<file path="src/rtl/mod_reduce.sv">
// Sequential restoring modular reduction: out = in mod mod, one dividend bit per cycle.
// Fixed latency of IN_W CALC cycles regardless of operand values; mod = 0 flags div0.
module mod_reduce #(
  parameter int unsigned IN_W = 16,
  parameter int unsigned N_W  = 8
) (
  input  logic            clk,
  input  logic            rst_n,
  input  logic            start,
  input  logic [IN_W-1:0] in,
  input  logic [N_W-1:0]  mod,
  output logic [N_W-1:0]  out,
  output logic            finish,
  output logic            busy,
  output logic            div0
);

  localparam int unsigned CNT_W = (IN_W > 1) ? $clog2(IN_W) : 1;
  localparam int unsigned R_W   = N_W + 1;

  typedef enum logic [1:0] {
    IDLE = 2'd0,
    CALC = 2'd1,
    DONE = 2'd2
  } state_t;

  state_t            r_state, w_state_nxt;
  logic [IN_W-1:0]   r_d,     w_d_nxt;
  logic [N_W-1:0]    r_n,     w_n_nxt;
  logic [N_W-1:0]    r_rem,   w_rem_nxt;
  logic [CNT_W-1:0]  r_cnt,   w_cnt_nxt;
  logic [N_W-1:0]    r_out,   w_out_nxt;
  logic              r_finish, w_finish_nxt;
  logic              r_busy,   w_busy_nxt;
  logic              r_div0,   w_div0_nxt;

  logic [R_W-1:0]    w_shift;
  logic              w_ge;
  logic [N_W-1:0]    w_sub;
  logic [N_W-1:0]    w_rem_upd;
  logic              w_last;

  // Compare/subtract run at N_W+1 bits; the stored remainder is < N so N_W bits hold it.
  assign w_shift   = {r_rem, r_d[IN_W-1]};
  assign w_ge      = (w_shift >= {1'b0, r_n});
  assign w_sub     = N_W'(w_shift - {1'b0, r_n});
  assign w_rem_upd = w_ge ? w_sub : w_shift[N_W-1:0];
  assign w_last    = (r_cnt == CNT_W'(IN_W - 1));

  // Next-state and next-output logic
  always_comb begin
    w_state_nxt  = r_state;
    w_d_nxt      = r_d;
    w_n_nxt      = r_n;
    w_rem_nxt    = r_rem;
    w_cnt_nxt    = r_cnt;
    w_out_nxt    = r_out;
    w_finish_nxt = 1'b0;
    w_busy_nxt   = r_busy;
    w_div0_nxt   = r_div0;

    case (r_state)
      IDLE: begin
        if (start) begin
          w_d_nxt     = in;
          w_n_nxt     = mod;
          w_rem_nxt   = '0;
          w_cnt_nxt   = '0;
          w_div0_nxt  = 1'b0;
          w_busy_nxt  = 1'b1;
          w_state_nxt = CALC;
        end
      end
      CALC: begin
        w_rem_nxt = w_rem_upd;
        w_d_nxt   = r_d << 1;
        w_cnt_nxt = r_cnt + 1'b1;
        if (w_last) begin
          w_state_nxt  = DONE;
          w_finish_nxt = 1'b1;
          if (r_n == '0) begin
            w_out_nxt  = '1;
            w_div0_nxt = 1'b1;
          end else begin
            w_out_nxt  = w_rem_upd;
          end
        end
      end
      DONE: begin
        w_busy_nxt  = 1'b0;
        w_state_nxt = IDLE;
      end
      default: begin
        w_busy_nxt  = 1'b0;
        w_state_nxt = IDLE;
      end
    endcase
  end

  always_ff @(posedge clk or negedge rst_n) begin
    if (!rst_n) begin
      r_state  <= IDLE;
      r_d      <= '0;
      r_n      <= '0;
      r_rem    <= '0;
      r_cnt    <= '0;
      r_out    <= '0;
      r_finish <= 1'b0;
      r_busy   <= 1'b0;
      r_div0   <= 1'b0;
    end else begin
      r_state  <= w_state_nxt;
      r_d      <= w_d_nxt;
      r_n      <= w_n_nxt;
      r_rem    <= w_rem_nxt;
      r_cnt    <= w_cnt_nxt;
      r_out    <= w_out_nxt;
      r_finish <= w_finish_nxt;
      r_busy   <= w_busy_nxt;
      r_div0   <= w_div0_nxt;
    end
  end

  assign out    = r_out;
  assign finish = r_finish;
  assign busy   = r_busy;
  assign div0   = r_div0;

endmodule

</file>
<file path="config.mk">
export PLATFORM = ihp-sg13g2
export DESIGN_NAME = mod_reduce
export DESIGN_NICKNAME = d
export VERILOG_FILES = /design/src/rtl/mod_reduce.sv
export SDC_FILE = /design/constraint.sdc
export NUM_CORES = 1
export LEC_CHECK = 0
export CORE_MARGIN = 25
export CORE_UTILIZATION = 56
export CTS_CLUSTER_SIZE = 8
export DETAILED_ROUTE_END_ITERATION = 8
export DONT_BUFFER_PORTS = 1
export PLACE_DENSITY = 0.78
export SLEW_MARGIN = 20
export SYNTH_ARGS = -nofsm -noshare
export SYNTH_HDL_FRONTEND = slang
export SYNTH_SLANG_ARGS = --single-unit
</file>
<file path="constraint.sdc">
create_clock -name clk -period 1.41 [get_ports clk]
set_clock_uncertainty 0.15 [all_clocks]
set_input_delay 0.282 -clock clk [delete_from_list [all_inputs] [get_ports clk]]
set_output_delay 0.282 -clock clk [all_outputs]
set_load 0.01 [all_outputs]
</file>
==> key figures, run 1 <==
Global route
  • Global Route Usage Sum: 6.55%
  • Pin count of the biggest net entering global routing: 50
  • Vias in the first global route: 2,263
  • Global route overflow: 0
  • First-pass GRT wire length: 14.4 mm
  • Initial antenna violation count: 0

Critical path
  • Largest stage delay on the critical path: 0.19 ns
  • Number of cells on the worst reg-to-reg path: 10
  • Worst-case register-to-register setup slack: -0.23 ns
  • Worst Setup Path Type: reg2reg
  • Critical Path Start Type: flip-flop
  • Reg-to-Reg Start: r_n[1]
  • Critical path cell sequence: nand2b_1 > a221oi_1 > buf_2 > o21ai_1 > buf_2 > a221oi_1 > nand3b_1 > xnor2_1 > nand4_1 > nand3b_1
  • Cell with the biggest individual delay on the critical path: sg13g2_dfrbpq_2
  • Launching instance or port of the critical path: r_n[1]
  • Critical R2R Capture: r_rem[7]
  • CP required: 1.37 ns
  • Critical-path maximum fanout: 4
  • Endpoint class of the critical path: flip-flop
  • Worst Path Arrival: 1.60 ns

Timing
  • RSZ-0062 raised after global routing: true
  • Min Tclk post-route: 1.64 ns
  • Highest Clock Rate: 610 MHz
  • Headroom to the max-slew limit: 76.8%
  • Setup tns final: -3.20 ns
  • Fin crit share: 116%
  • Transition time at the pin with the least slew margin: 0.583 ns
  • Pins over their fanout limit: 3
  • Final Hold Viols: 0
  • Min setup slack post-route: -0.230 ns
  • Number of setup violations in the final report: 16
  • Final Max Tran Viols: 0

Routing
  • Final routed wire length divided by cell count: 25.5 um
  • Residual DRC: 0
  • Total number of vias: 2,238
  • Number of nets with antenna violations after routing: 0
  • Detailed-route vias per instance: 6.20
  • Wirelength, routed: 9.20 mm
  • Number of optimization iterations in the first detailed-route pass: 4
  • Drt initial violations: 150

Min path
  • Worst hold endpoint: r_n[1]
  • Hold Crit Start: mod[1]
  • Class of the tightest hold or removal check: in2reg
  • Number of cells on the worst hold path: 1

Finish
  • Diode count: 0
  • Finished Cell Area: 0.00539 sq mm
  • Synth-to-Final Area Change: 17.5%
  • Share of cells above drive strength 1: 10.5%
  • Number of nets in the finished design: 383

Job
  • Number of maximum-capacitance constraint violations: 0

Clock tree
  • Clock input transition at the sequential cells of the worst setup and hold paths: 0.05 ns
  • CTS Sinks: 49
  • Clock latency reported for the late side of the worst-skew pair: 0.24 ns
  • Clock Tree Buf Depth: 2
  • Number of clock buffers inserted by TritonCTS: 9
  • Clock root cell: sg13g2_buf_4
  • TritonCTS clock tree: done
  • Total number of H-tree levels: 3

Place
  • Post-DP HPWL: 6.23 mm
  • Count of port buffers added during placement: 0
  • Worst Setup Slack post-DPL: -0.240 ns
  • Placed inst area: 0.00490 sq mm
  • Routability-driven placement congestion ratio: 0.489

Logic synthesis
  • Net Count, Synth: 309
  • Count of distinct cell types in the synthesized netlist: 28
  • Portion of synthesized cell area occupied by the leading cell type: 52.4%
  • Mux cell area share after synthesis: 1.98%
  • Mapped Area: 0.00458 sq mm
  • Number of warnings reported in the yosys synthesis log: 1
  • Syn Area/Cell: 16.3 sq um
  • Synthesized-area fraction occupied by xor and xnor cells: 4.12%
  • Fraction of the mapped netlist area in simple logic gates: 21.1%
  • Cell accounting for the most synthesized area: sg13g2_dfrbpq_1
  • Dominant cells by area after synthesis: sg13g2_dfrbpq_1 (52%), sg13g2_o21ai_1 (7.3%), sg13g2_a21oi_1 (6.1%), sg13g2_nand2_1 (5.1%), sg13g2_and2_1 (3.4%)
  • Fraction of the yosys area taken by sequential cells: 52.4%
  • Fraction of the mapped netlist area in compound gates: 16.2%
  • Cells after synthesis: 282
  • Post-synthesis sequential element count: 49
  • Main combinational cell family by area after synthesis: simple AND/OR/NAND/NOR gates

Power and ir drop
  • Worst voltage drop across the vdd grid: 0.00850 V
  • Leak pwr: 180 nW
  • Design internal power: 4.27 mW
  • Share of power burned in registers: 48.3%
  • Psw: 2.06 mW
  • Clock network fraction of design power: 8.9%
  • Switching power share of the total: 32.5%
  • Sum of internal, switching and leakage power: 6.32 mW
  • Logic pwr share: 42.8%
  • Power density of the placed cells: 1170 mW/mm^2

Floorplan
  • Area of the core: 0.00780 sq mm
  • I/O pins: 38
  • Site Rows: 23
  • Die Ht: 140 um
  • Initial Utilization: 58.7%
  • Tapcells: 0
  • Die width: 140 um
  • Die Area: 0.0197 sq mm

Status
  • Violated checks: fanout limit, setup timing
  • Outcome: finished, violations left
-- per-stage QoR --
step / hold WS, ns / instances / utilization, %
finish: 0.0252 / 361 / 69.0
global route: 0.000225 / 361 / 69.0
CTS: 0.00284 / 356 / 67.3
detailed placement: 0.127 / 322 / 62.8
global placement: 0.121 / 322 / 62.8
floorplan: 0.112 / 282 / -
-- worst max path at each step --
stage / to / slack [ns] / cells after the start
final: r_rem[7] / -0.23 / 10
after global routing: out[7] / -0.35 / 10
after CTS: r_rem[0] / -0.23 / 9
after detailed placement: out[7] / -0.24 / 9
after global placement: out[7] / -0.13 / 9
after floorplan: r_rem[1] / -0.08 / 9
-- registers in the layout, summed over array words and instances (netlist names) --
name and cells:
r_n 8, r_rem 8, out 8, div0 1
r_cnt 4, busy 1, r_state 2, finish 1
r_d 16
-- cells by family (layout without fill, tap and decap cells) --
logic type	after synthesis	in the layout
DFF	49	49
and+or+nand+nor	110	110
AOI/OAI and AO/OA	78	78
muxes	5	5
xor gates and xnor gates	13	13
buffers and inverters	27	106
-- per-layer routing --
| layer | up-vias | wire length (um) | global-route usage, % |
|---|---|---|---|
| Metal4 | 3 | 621 | 0.494 |
| Metal2 | 986 | 4680 | 16.8 |
| Metal5 | - | 24 | 0 |
| Metal3 | 86 | 3870 | 9.84 |
| Metal1 | 1163 | - | - |
-- cell usage in the layout (no fill, tap or decap) --
master                 n
sg13g2_a22oi_1         4
sg13g2_a21o_1          3
sg13g2_a21oi_2         3
sg13g2_nand4_1         3
sg13g2_o21ai_1        37
sg13g2_nand2b_1        4
sg13g2_nor2b_1         3
sg13g2_or3_1           1
sg13g2_or2_1           1
sg13g2_xor2_1          3
sg13g2_dfrbpq_1       47
sg13g2_nand2_2         1
sg13g2_xnor2_1        10
sg13g2_nand2_1        32
sg13g2_buf_4          10
sg13g2_a221oi_1        3
sg13g2_dlygate4sd3_1   8
sg13g2_nor3_1          5
sg13g2_nor2b_2         3
sg13g2_or2_2           1
sg13g2_buf_1          54
sg13g2_nor3_2          7
sg13g2_or4_1           2
sg13g2_a21oi_1        28
sg13g2_mux2_1          5
sg13g2_buf_8           2
sg13g2_nor2_1         15
sg13g2_inv_1          23
sg13g2_nor4_1          2
sg13g2_dfrbpq_2        2
sg13g2_nand3_1         7
sg13g2_nand3b_1        6
sg13g2_buf_2           9
sg13g2_and2_1         17
-- cell type report --
type	count	area, sq um
inverters	16	87.1
repair buffers	74	666
clock buffers	9	131
multi-input cells	206	2060
fillers	381	2420
clock inverters	7	38.1
flip-flops and latches	49	2400
-- worst max-delay path: cells and delay by family, from the launching register on --
family	cells	cell delay, ns
AOI/OAI and AO/OA	3	0.38
xor gates and xnor gates	1	0.16
buffers and inverters	2	0.22
DFF	1	0.19
and+or+nand+nor	4	0.40
-- power groups by stage --
stage,Sequential (mW),Combinational [mW],Clock (mW)
6_report,3.05,2.71,0.562
5_1_grt,3.11,3.02,0.637
4_1_cts,3.06,2.49,0.578
3_5_place_dp,3.08,2.31,0
3_3_place_gp,3.07,2.24,0
2_1_floorplan,3.05,1.63,0
-- what timing repair did --
item,CTS,global route
gates resized for setup,4,11
endpoints found under the setup margin,16,18
hold endpoints to repair,3,7
setup buffers,23,5
hold buffers,3,5
pin swaps,19,22
-- synthesized netlist by cell type --
library cell,instances
sg13g2_nor4_1,2
sg13g2_a21oi_1,31
sg13g2_xnor2_1,10
sg13g2_a221oi_1,3
sg13g2_nand3b_1,6
sg13g2_o21ai_1,37
sg13g2_buf_4,4
sg13g2_or2_1,1
sg13g2_inv_1,16
sg13g2_nor2b_2,1
sg13g2_nand2b_1,4
sg13g2_buf_1,7
sg13g2_a21o_1,3
sg13g2_nor2b_1,5
sg13g2_mux2_1,5
sg13g2_nand2_2,1
sg13g2_or3_1,1
sg13g2_nand3_1,7
sg13g2_and2_1,17
sg13g2_nor2_1,15
sg13g2_xor2_1,3
sg13g2_nor3_1,12
sg13g2_dfrbpq_1,49
sg13g2_a22oi_1,4
sg13g2_nand4_1,3
sg13g2_or4_1,2
sg13g2_nand2_1,32
sg13g2_or2_2,1
Note: power is estimated with default switching activity, not from simulation.
==> inputs of run 2 (changes only) <==
Clock period 1.41 ns to 1.38 ns, I/O delays scaled along.
==> key figures, run 2 (synthesis results as in run 1) <==
Status
  • Outcome: finished, violations left
  • Violated checks: fanout limit, setup timing

Global route
  • First-pass GRT wire length: 13.8 mm
  • Global route overflow: 0
  • Global Route Usage Sum: 6.29%
  • Initial antenna violation count: 0
  • Vias in the first global route: 2,198
  • Pin count of the biggest net entering global routing: 50

Timing
  • Pins over their fanout limit: 2
  • Hold Slack: 0.0213 ns
  • Setup tns final: -3.99 ns
  • Min Tclk post-route: 1.70 ns
  • Final Max Tran Viols: 0
  • Min setup slack post-route: -0.319 ns
  • Number of setup violations in the final report: 16
  • RSZ-0062 raised after global routing: true
  • Final Hold Viols: 0
  • Headroom to the max-slew limit: 80.0%
  • Transition time at the pin with the least slew margin: 0.501 ns
  • Fin crit share: 123%
  • Highest Clock Rate: 588 MHz

Finish
  • Number of inserted filler cells in the final layout: 366
  • Diode count: 0
  • Number of nets in the finished design: 383
  • Synth-to-Final Area Change: 19.4%
  • Most common cell after layout, fill and taps aside: sg13g2_dfrbpq_1
  • Finished Cell Area: 0.00547 sq mm
  • Most flop-heavy register: r_d
  • Leading cell types in the layout, fill and taps excluded: sg13g2_dfrbpq_1 (47), sg13g2_buf_1 (46), sg13g2_o21ai_1 (37)
  • Number of flip-flops in the largest register: 16
  • Post-layout utilization of the core: 70.1%
  • Final non-filler cell total: 361
  • Share of cells above drive strength 1: 11.9%

Critical path
  • CP required: 1.33 ns
  • Critical R2R Capture: r_rem[0]
  • Number of cells on the worst reg-to-reg path: 9
  • Worst-case register-to-register setup slack: -0.32 ns
  • Endpoint class of the critical path: flip-flop
  • Critical-path maximum fanout: 4
  • Critical Path Start Type: flip-flop
  • Worst Path Arrival: 1.65 ns
  • Reg-to-Reg Start: r_n[0]
  • Worst Setup Path Type: reg2reg

Floorplan
  • Area of the core: 0.00780 sq mm
  • Initial Utilization: 58.7%
  • Die Ht: 140 um
  • Die Area: 0.0197 sq mm
  • I/O pins: 38
  • Tapcells: 0
  • Die width: 140 um
  • Site Rows: 23

Min path
  • Class of the tightest hold or removal check: in2reg
  • Worst hold endpoint: r_d[0]
  • Hold Crit Start: in[0]
  • Number of cells on the worst hold path: 2

Power and ir drop
  • Worst voltage drop across the vdd grid: 0.00903 V
  • Psw: 2.11 mW
  • Sum of internal, switching and leakage power: 6.47 mW
  • Logic pwr share: 43.1%
  • Design internal power: 4.36 mW
  • Switching power share of the total: 32.6%
  • Leak pwr: 179 nW
  • Power density of the placed cells: 1180 mW/mm^2
  • Share of power burned in registers: 47.9%
  • Clock network fraction of design power: 8.9%

Place
  • Cell Count Post-Placement: 325
  • Routability-driven placement congestion ratio: 0.483
  • Count of port buffers added during placement: 0
  • Placed inst area: 0.00494 sq mm
  • Post-DP HPWL: 6.31 mm
  • Worst Setup Slack post-DPL: -0.207 ns

Clock tree
  • TritonCTS clock tree: done
  • Clock latency reported for the late side of the worst-skew pair: 0.24 ns
  • Number of clock buffers inserted by TritonCTS: 9
  • CTS Sinks: 49
  • Clock input transition at the sequential cells of the worst setup and hold paths: 0.05 ns
  • Clock root cell: sg13g2_buf_4
  • Total number of H-tree levels: 3
  • Clock Tree Buf Depth: 2

Routing
  • Final routed wire length divided by cell count: 25.1 um
  • Residual DRC: 0
  • Number of optimization iterations in the first detailed-route pass: 4
  • Detailed-route vias per instance: 6.11
  • Total number of vias: 2,204
  • Number of nets with antenna violations after routing: 0
  • Drt initial violations: 143
  • Wirelength, routed: 9.05 mm

Job
  • Number of maximum-capacitance constraint violations: 0
-- run 2: changes by cell type in the layout (fill, tap and decap cells not counted) --
cell	before	now
sg13g2_nor3_2	7	8
sg13g2_dlygate4sd3_1	8	11
sg13g2_nor2b_1	3	5
sg13g2_nor3_1	5	4
sg13g2_buf_2	9	12
sg13g2_buf_16	0	1
sg13g2_a21oi_2	3	4
sg13g2_buf_4	10	11
sg13g2_nor2b_2	3	1
sg13g2_buf_1	54	46
sg13g2_a21oi_1	28	27
-- run 2: worst max-delay path: stages (launching register included) --
cell and delay [ns]:
sg13g2_dfrbpq_1 0.19, sg13g2_nor2b_2 0.11, sg13g2_a221oi_1 0.11, sg13g2_o21ai_1 0.18
sg13g2_nand2_2 0.10, sg13g2_a221oi_1 0.26, sg13g2_buf_4 0.19, sg13g2_nor3_2 0.05
sg13g2_xnor2_1 0.11, sg13g2_o21ai_1 0.12
-- run 2: layout make-up --
cell class / count / area, sq um / share of cell area [%]
inverters: 16 / 87.1 / 1.59
flip-flops and latches: 49 / 2400 / 43.9
clock buffers: 9 / 131 / 2.39
clock inverters: 7 / 38.1 / 0.697
multi-input cells: 206 / 2070 / 37.8
repair buffers: 74 / 744 / 13.6
-- run 2: repair_timing --
action | CTS | global route
endpoints found under the setup margin | 16 | 21
pin swaps | 18 | 9
endpoints found under the hold margin | 4 | 43
setup buffers | 6 | 3
gates resized for setup | 10 | 8
hold buffers | 4 | 8
-- run 2: worst max-delay path by stage --
stage | start | endpoint | depth (start not counted)
2_1_floorplan | r_n[0] | r_rem[1] | 9
3_3_place_gp | r_n[1] | out[7] | 9
3_5_place_dp | r_n[0] | r_rem[5] | 9
4_1_cts | r_n[0] | r_rem[4] | 9
5_1_grt | r_n[0] | r_rem[0] | 9
6_report | r_n[0] | r_rem[0] | 9
-- run 2: per-layer routing --
metal	GRT usage (%)	up-vias	share of wire (%)	wire length [um]
Metal1	-	1163	-	-
Metal2	15.7	995	55	4980
Metal3	9.91	46	43	3920
Metal4	0.212	0	1.8	160
Metal5	0	-	0	0
-- run 2: power by group through the flow --
stage	combinational, mW	clock (mW)	sequential, mW
floorplan	1.66	0	3.11
global placement	2.33	0	3.12
detailed placement	2.42	0	3.14
CTS	2.63	0.594	3.11
global route	3.08	0.654	3.16
finish	2.79	0.577	3.10
==> inputs of run 3 (changes only) <==
Settings changed: SETUP_SLACK_MARGIN set to 0.05.
==> key figures, run 3 (synthesis results as in run 1) <==
Global route
  • Global Route Usage Sum: 6.30%
  • Initial antenna violation count: 0
  • Pin count of the biggest net entering global routing: 49
  • First-pass GRT wire length: 13.8 mm
  • Global route overflow: 0
  • Vias in the first global route: 2,196

Timing
  • Fin crit share: 120%
  • Headroom to the max-slew limit: 80.1%
  • Transition time at the pin with the least slew margin: 0.498 ns
  • Pins over their fanout limit: 0
  • Hold Slack: -0.00979 ns
  • RSZ-0062 raised after global routing: true
  • Min setup slack post-route: -0.279 ns
  • Number of setup violations in the final report: 16
  • Highest Clock Rate: 603 MHz
  • Final Hold Viols: 24
  • Min Tclk post-route: 1.66 ns
  • Final Max Tran Viols: 0

Routing
  • Total number of vias: 2,200
  • Number of optimization iterations in the first detailed-route pass: 4
  • Detailed-route vias per instance: 6.06
  • Residual DRC: 0
  • Final routed wire length divided by cell count: 24.2 um
  • Number of nets with antenna violations after routing: 0
  • Wirelength, routed: 8.77 mm
  • Drt initial violations: 137

Finish
  • Share of cells above drive strength 1: 12.9%
  • Synth-to-Final Area Change: 18.8%
  • Leading cell types in the layout, fill and taps excluded: sg13g2_buf_1 (48), sg13g2_dfrbpq_1 (47), sg13g2_o21ai_1 (37)
  • Finished Cell Area: 0.00545 sq mm
  • Number of flip-flops in the largest register: 16
  • Diode count: 0
  • Most common cell after layout, fill and taps aside: sg13g2_buf_1
  • Most flop-heavy register: r_d
  • Number of nets in the finished design: 385

Status
  • Outcome: finished, violations left
  • Violated checks: hold timing, setup timing

Clock tree
  • Clock root cell: sg13g2_buf_4
  • CTS Sinks: 49
  • Clock input transition at the sequential cells of the worst setup and hold paths: 0.06 ns
  • Clock Tree Buf Depth: 2
  • Clock latency reported for the late side of the worst-skew pair: 0.24 ns
  • Number of clock buffers inserted by TritonCTS: 9
  • TritonCTS clock tree: done
  • Total number of H-tree levels: 3

Floorplan
  • Initial Utilization: 58.7%
  • Site Rows: 23
  • Tapcells: 0
  • Area of the core: 0.00780 sq mm
  • Die width: 140 um
  • Die Area: 0.0197 sq mm
  • Die Ht: 140 um
  • I/O pins: 38

Critical path
  • Reg-to-Reg Start: r_n[1]
  • Critical path cell sequence: nand2b_1 > a221oi_1 > o21ai_1 > buf_2 > a221oi_1 > nand3b_1 > xnor2_1 > nand4_1 > nand3_1
  • Worst Path Arrival: 1.63 ns
  • Critical R2R Capture: out[7]
  • Critical Path Start Type: flip-flop
  • Family with the most delay on the worst path: compound AO/OA/AOI/OAI gates
  • Worst-case register-to-register setup slack: -0.28 ns
  • Worst Setup Path Type: reg2reg
  • Largest stage delay on the critical path: 0.21 ns
  • CP required: 1.35 ns
  • Cell with the biggest individual delay on the critical path: sg13g2_a221oi_1
  • Endpoint class of the critical path: flip-flop
  • Number of cells on the worst reg-to-reg path: 9
  • Worst path most repeated cell: sg13g2_a221oi_1
  • Total buffers and inverters traversed by the critical path: 1
  • Critical Path Stages: 9
  • Critical-path maximum fanout: 4

Place
  • Worst Setup Slack post-DPL: -0.265 ns
  • Placed inst area: 0.00495 sq mm
  • Post-DP HPWL: 6.43 mm
  • Count of port buffers added during placement: 0
  • Routability-driven placement congestion ratio: 0.488

Min path
  • Class of the tightest hold or removal check: in2async

Job
  • Number of maximum-capacitance constraint violations: 0
run 3: cell count changes in the layout (fill, tap and decap cells not counted), moves of 2 or more:
cell and delta:
sg13g2_buf_2 +3, sg13g2_a21oi_1 -2, sg13g2_a21oi_2 +2, sg13g2_buf_1 +2
run 3: worst register-to-register path, delay by kind of cell, from the launching register on:
kind / cells / stage delay [ns]
buffers and inverters: 1 / 0.11
XOR/XNOR: 1 / 0.16
AND/OR/NAND/NOR: 4 / 0.42
flip-flops: 1 / 0.20
AO/OA/AOI/OAI: 3 / 0.49
run 3: cell type report:
cell class | count | area, sq um
fillers | 364 | 2360
clock inverters | 7 | 38.1
repair buffers | 76 | 709
flip-flops and latches | 49 | 2400
multi-input cells | 206 | 2080
inverters | 16 | 87.1
clock buffers | 9 | 131
run 3: through the flow:
stage	cells	hold WS, ns	setup TNS, ns	util, %
2_1_floorplan	282	0.112	-1.36	-
3_3_place_gp	328	0.121	-2.17	63.5
3_5_place_dp	328	0.125	-3.00	63.5
4_1_cts	354	0.00141	-2.94	67.8
5_1_grt	363	-0.0298	-5.32	69.8
6_report	363	-0.00979	-3.10	69.8
run 3: routing by layer:
metal	global-route usage (%)	vias to the layer above	wire, um
Metal1	-	1166	-
Metal2	16.2	994	4780
Metal3	9.77	40	3810
Metal4	0	0	183
Metal5	0	-	0
run 3: worst max-delay path by stage:
stage	endpoint	from	slack, ns
after floorplan	r_rem[1]	r_n[0]	-0.11
after global placement	out[7]	r_n[1]	-0.16
after detailed placement	out[7]	r_n[1]	-0.27
after CTS	out[7]	r_n[1]	-0.24
after global routing	out[7]	r_n[1]	-0.41
final	out[7]	r_n[1]	-0.28
run 3: repair_timing:
| item | in CTS | in global routing |
|---|---|---|
| resized for setup | 11 | 11 |
| setup endpoints to repair | 16 | 26 |
| endpoints found under the hold margin | 5 | 53 |
| setup buffers | 6 | 5 |
| gates cloned | 0 | 0 |
| pin swaps | 16 | 7 |
| hold buffers | 4 | 6 |
Power of run 3 is left out: the tool's default activity adds up to more than one toggle a clock period on the data nets, which glitch-free logic cannot reach.
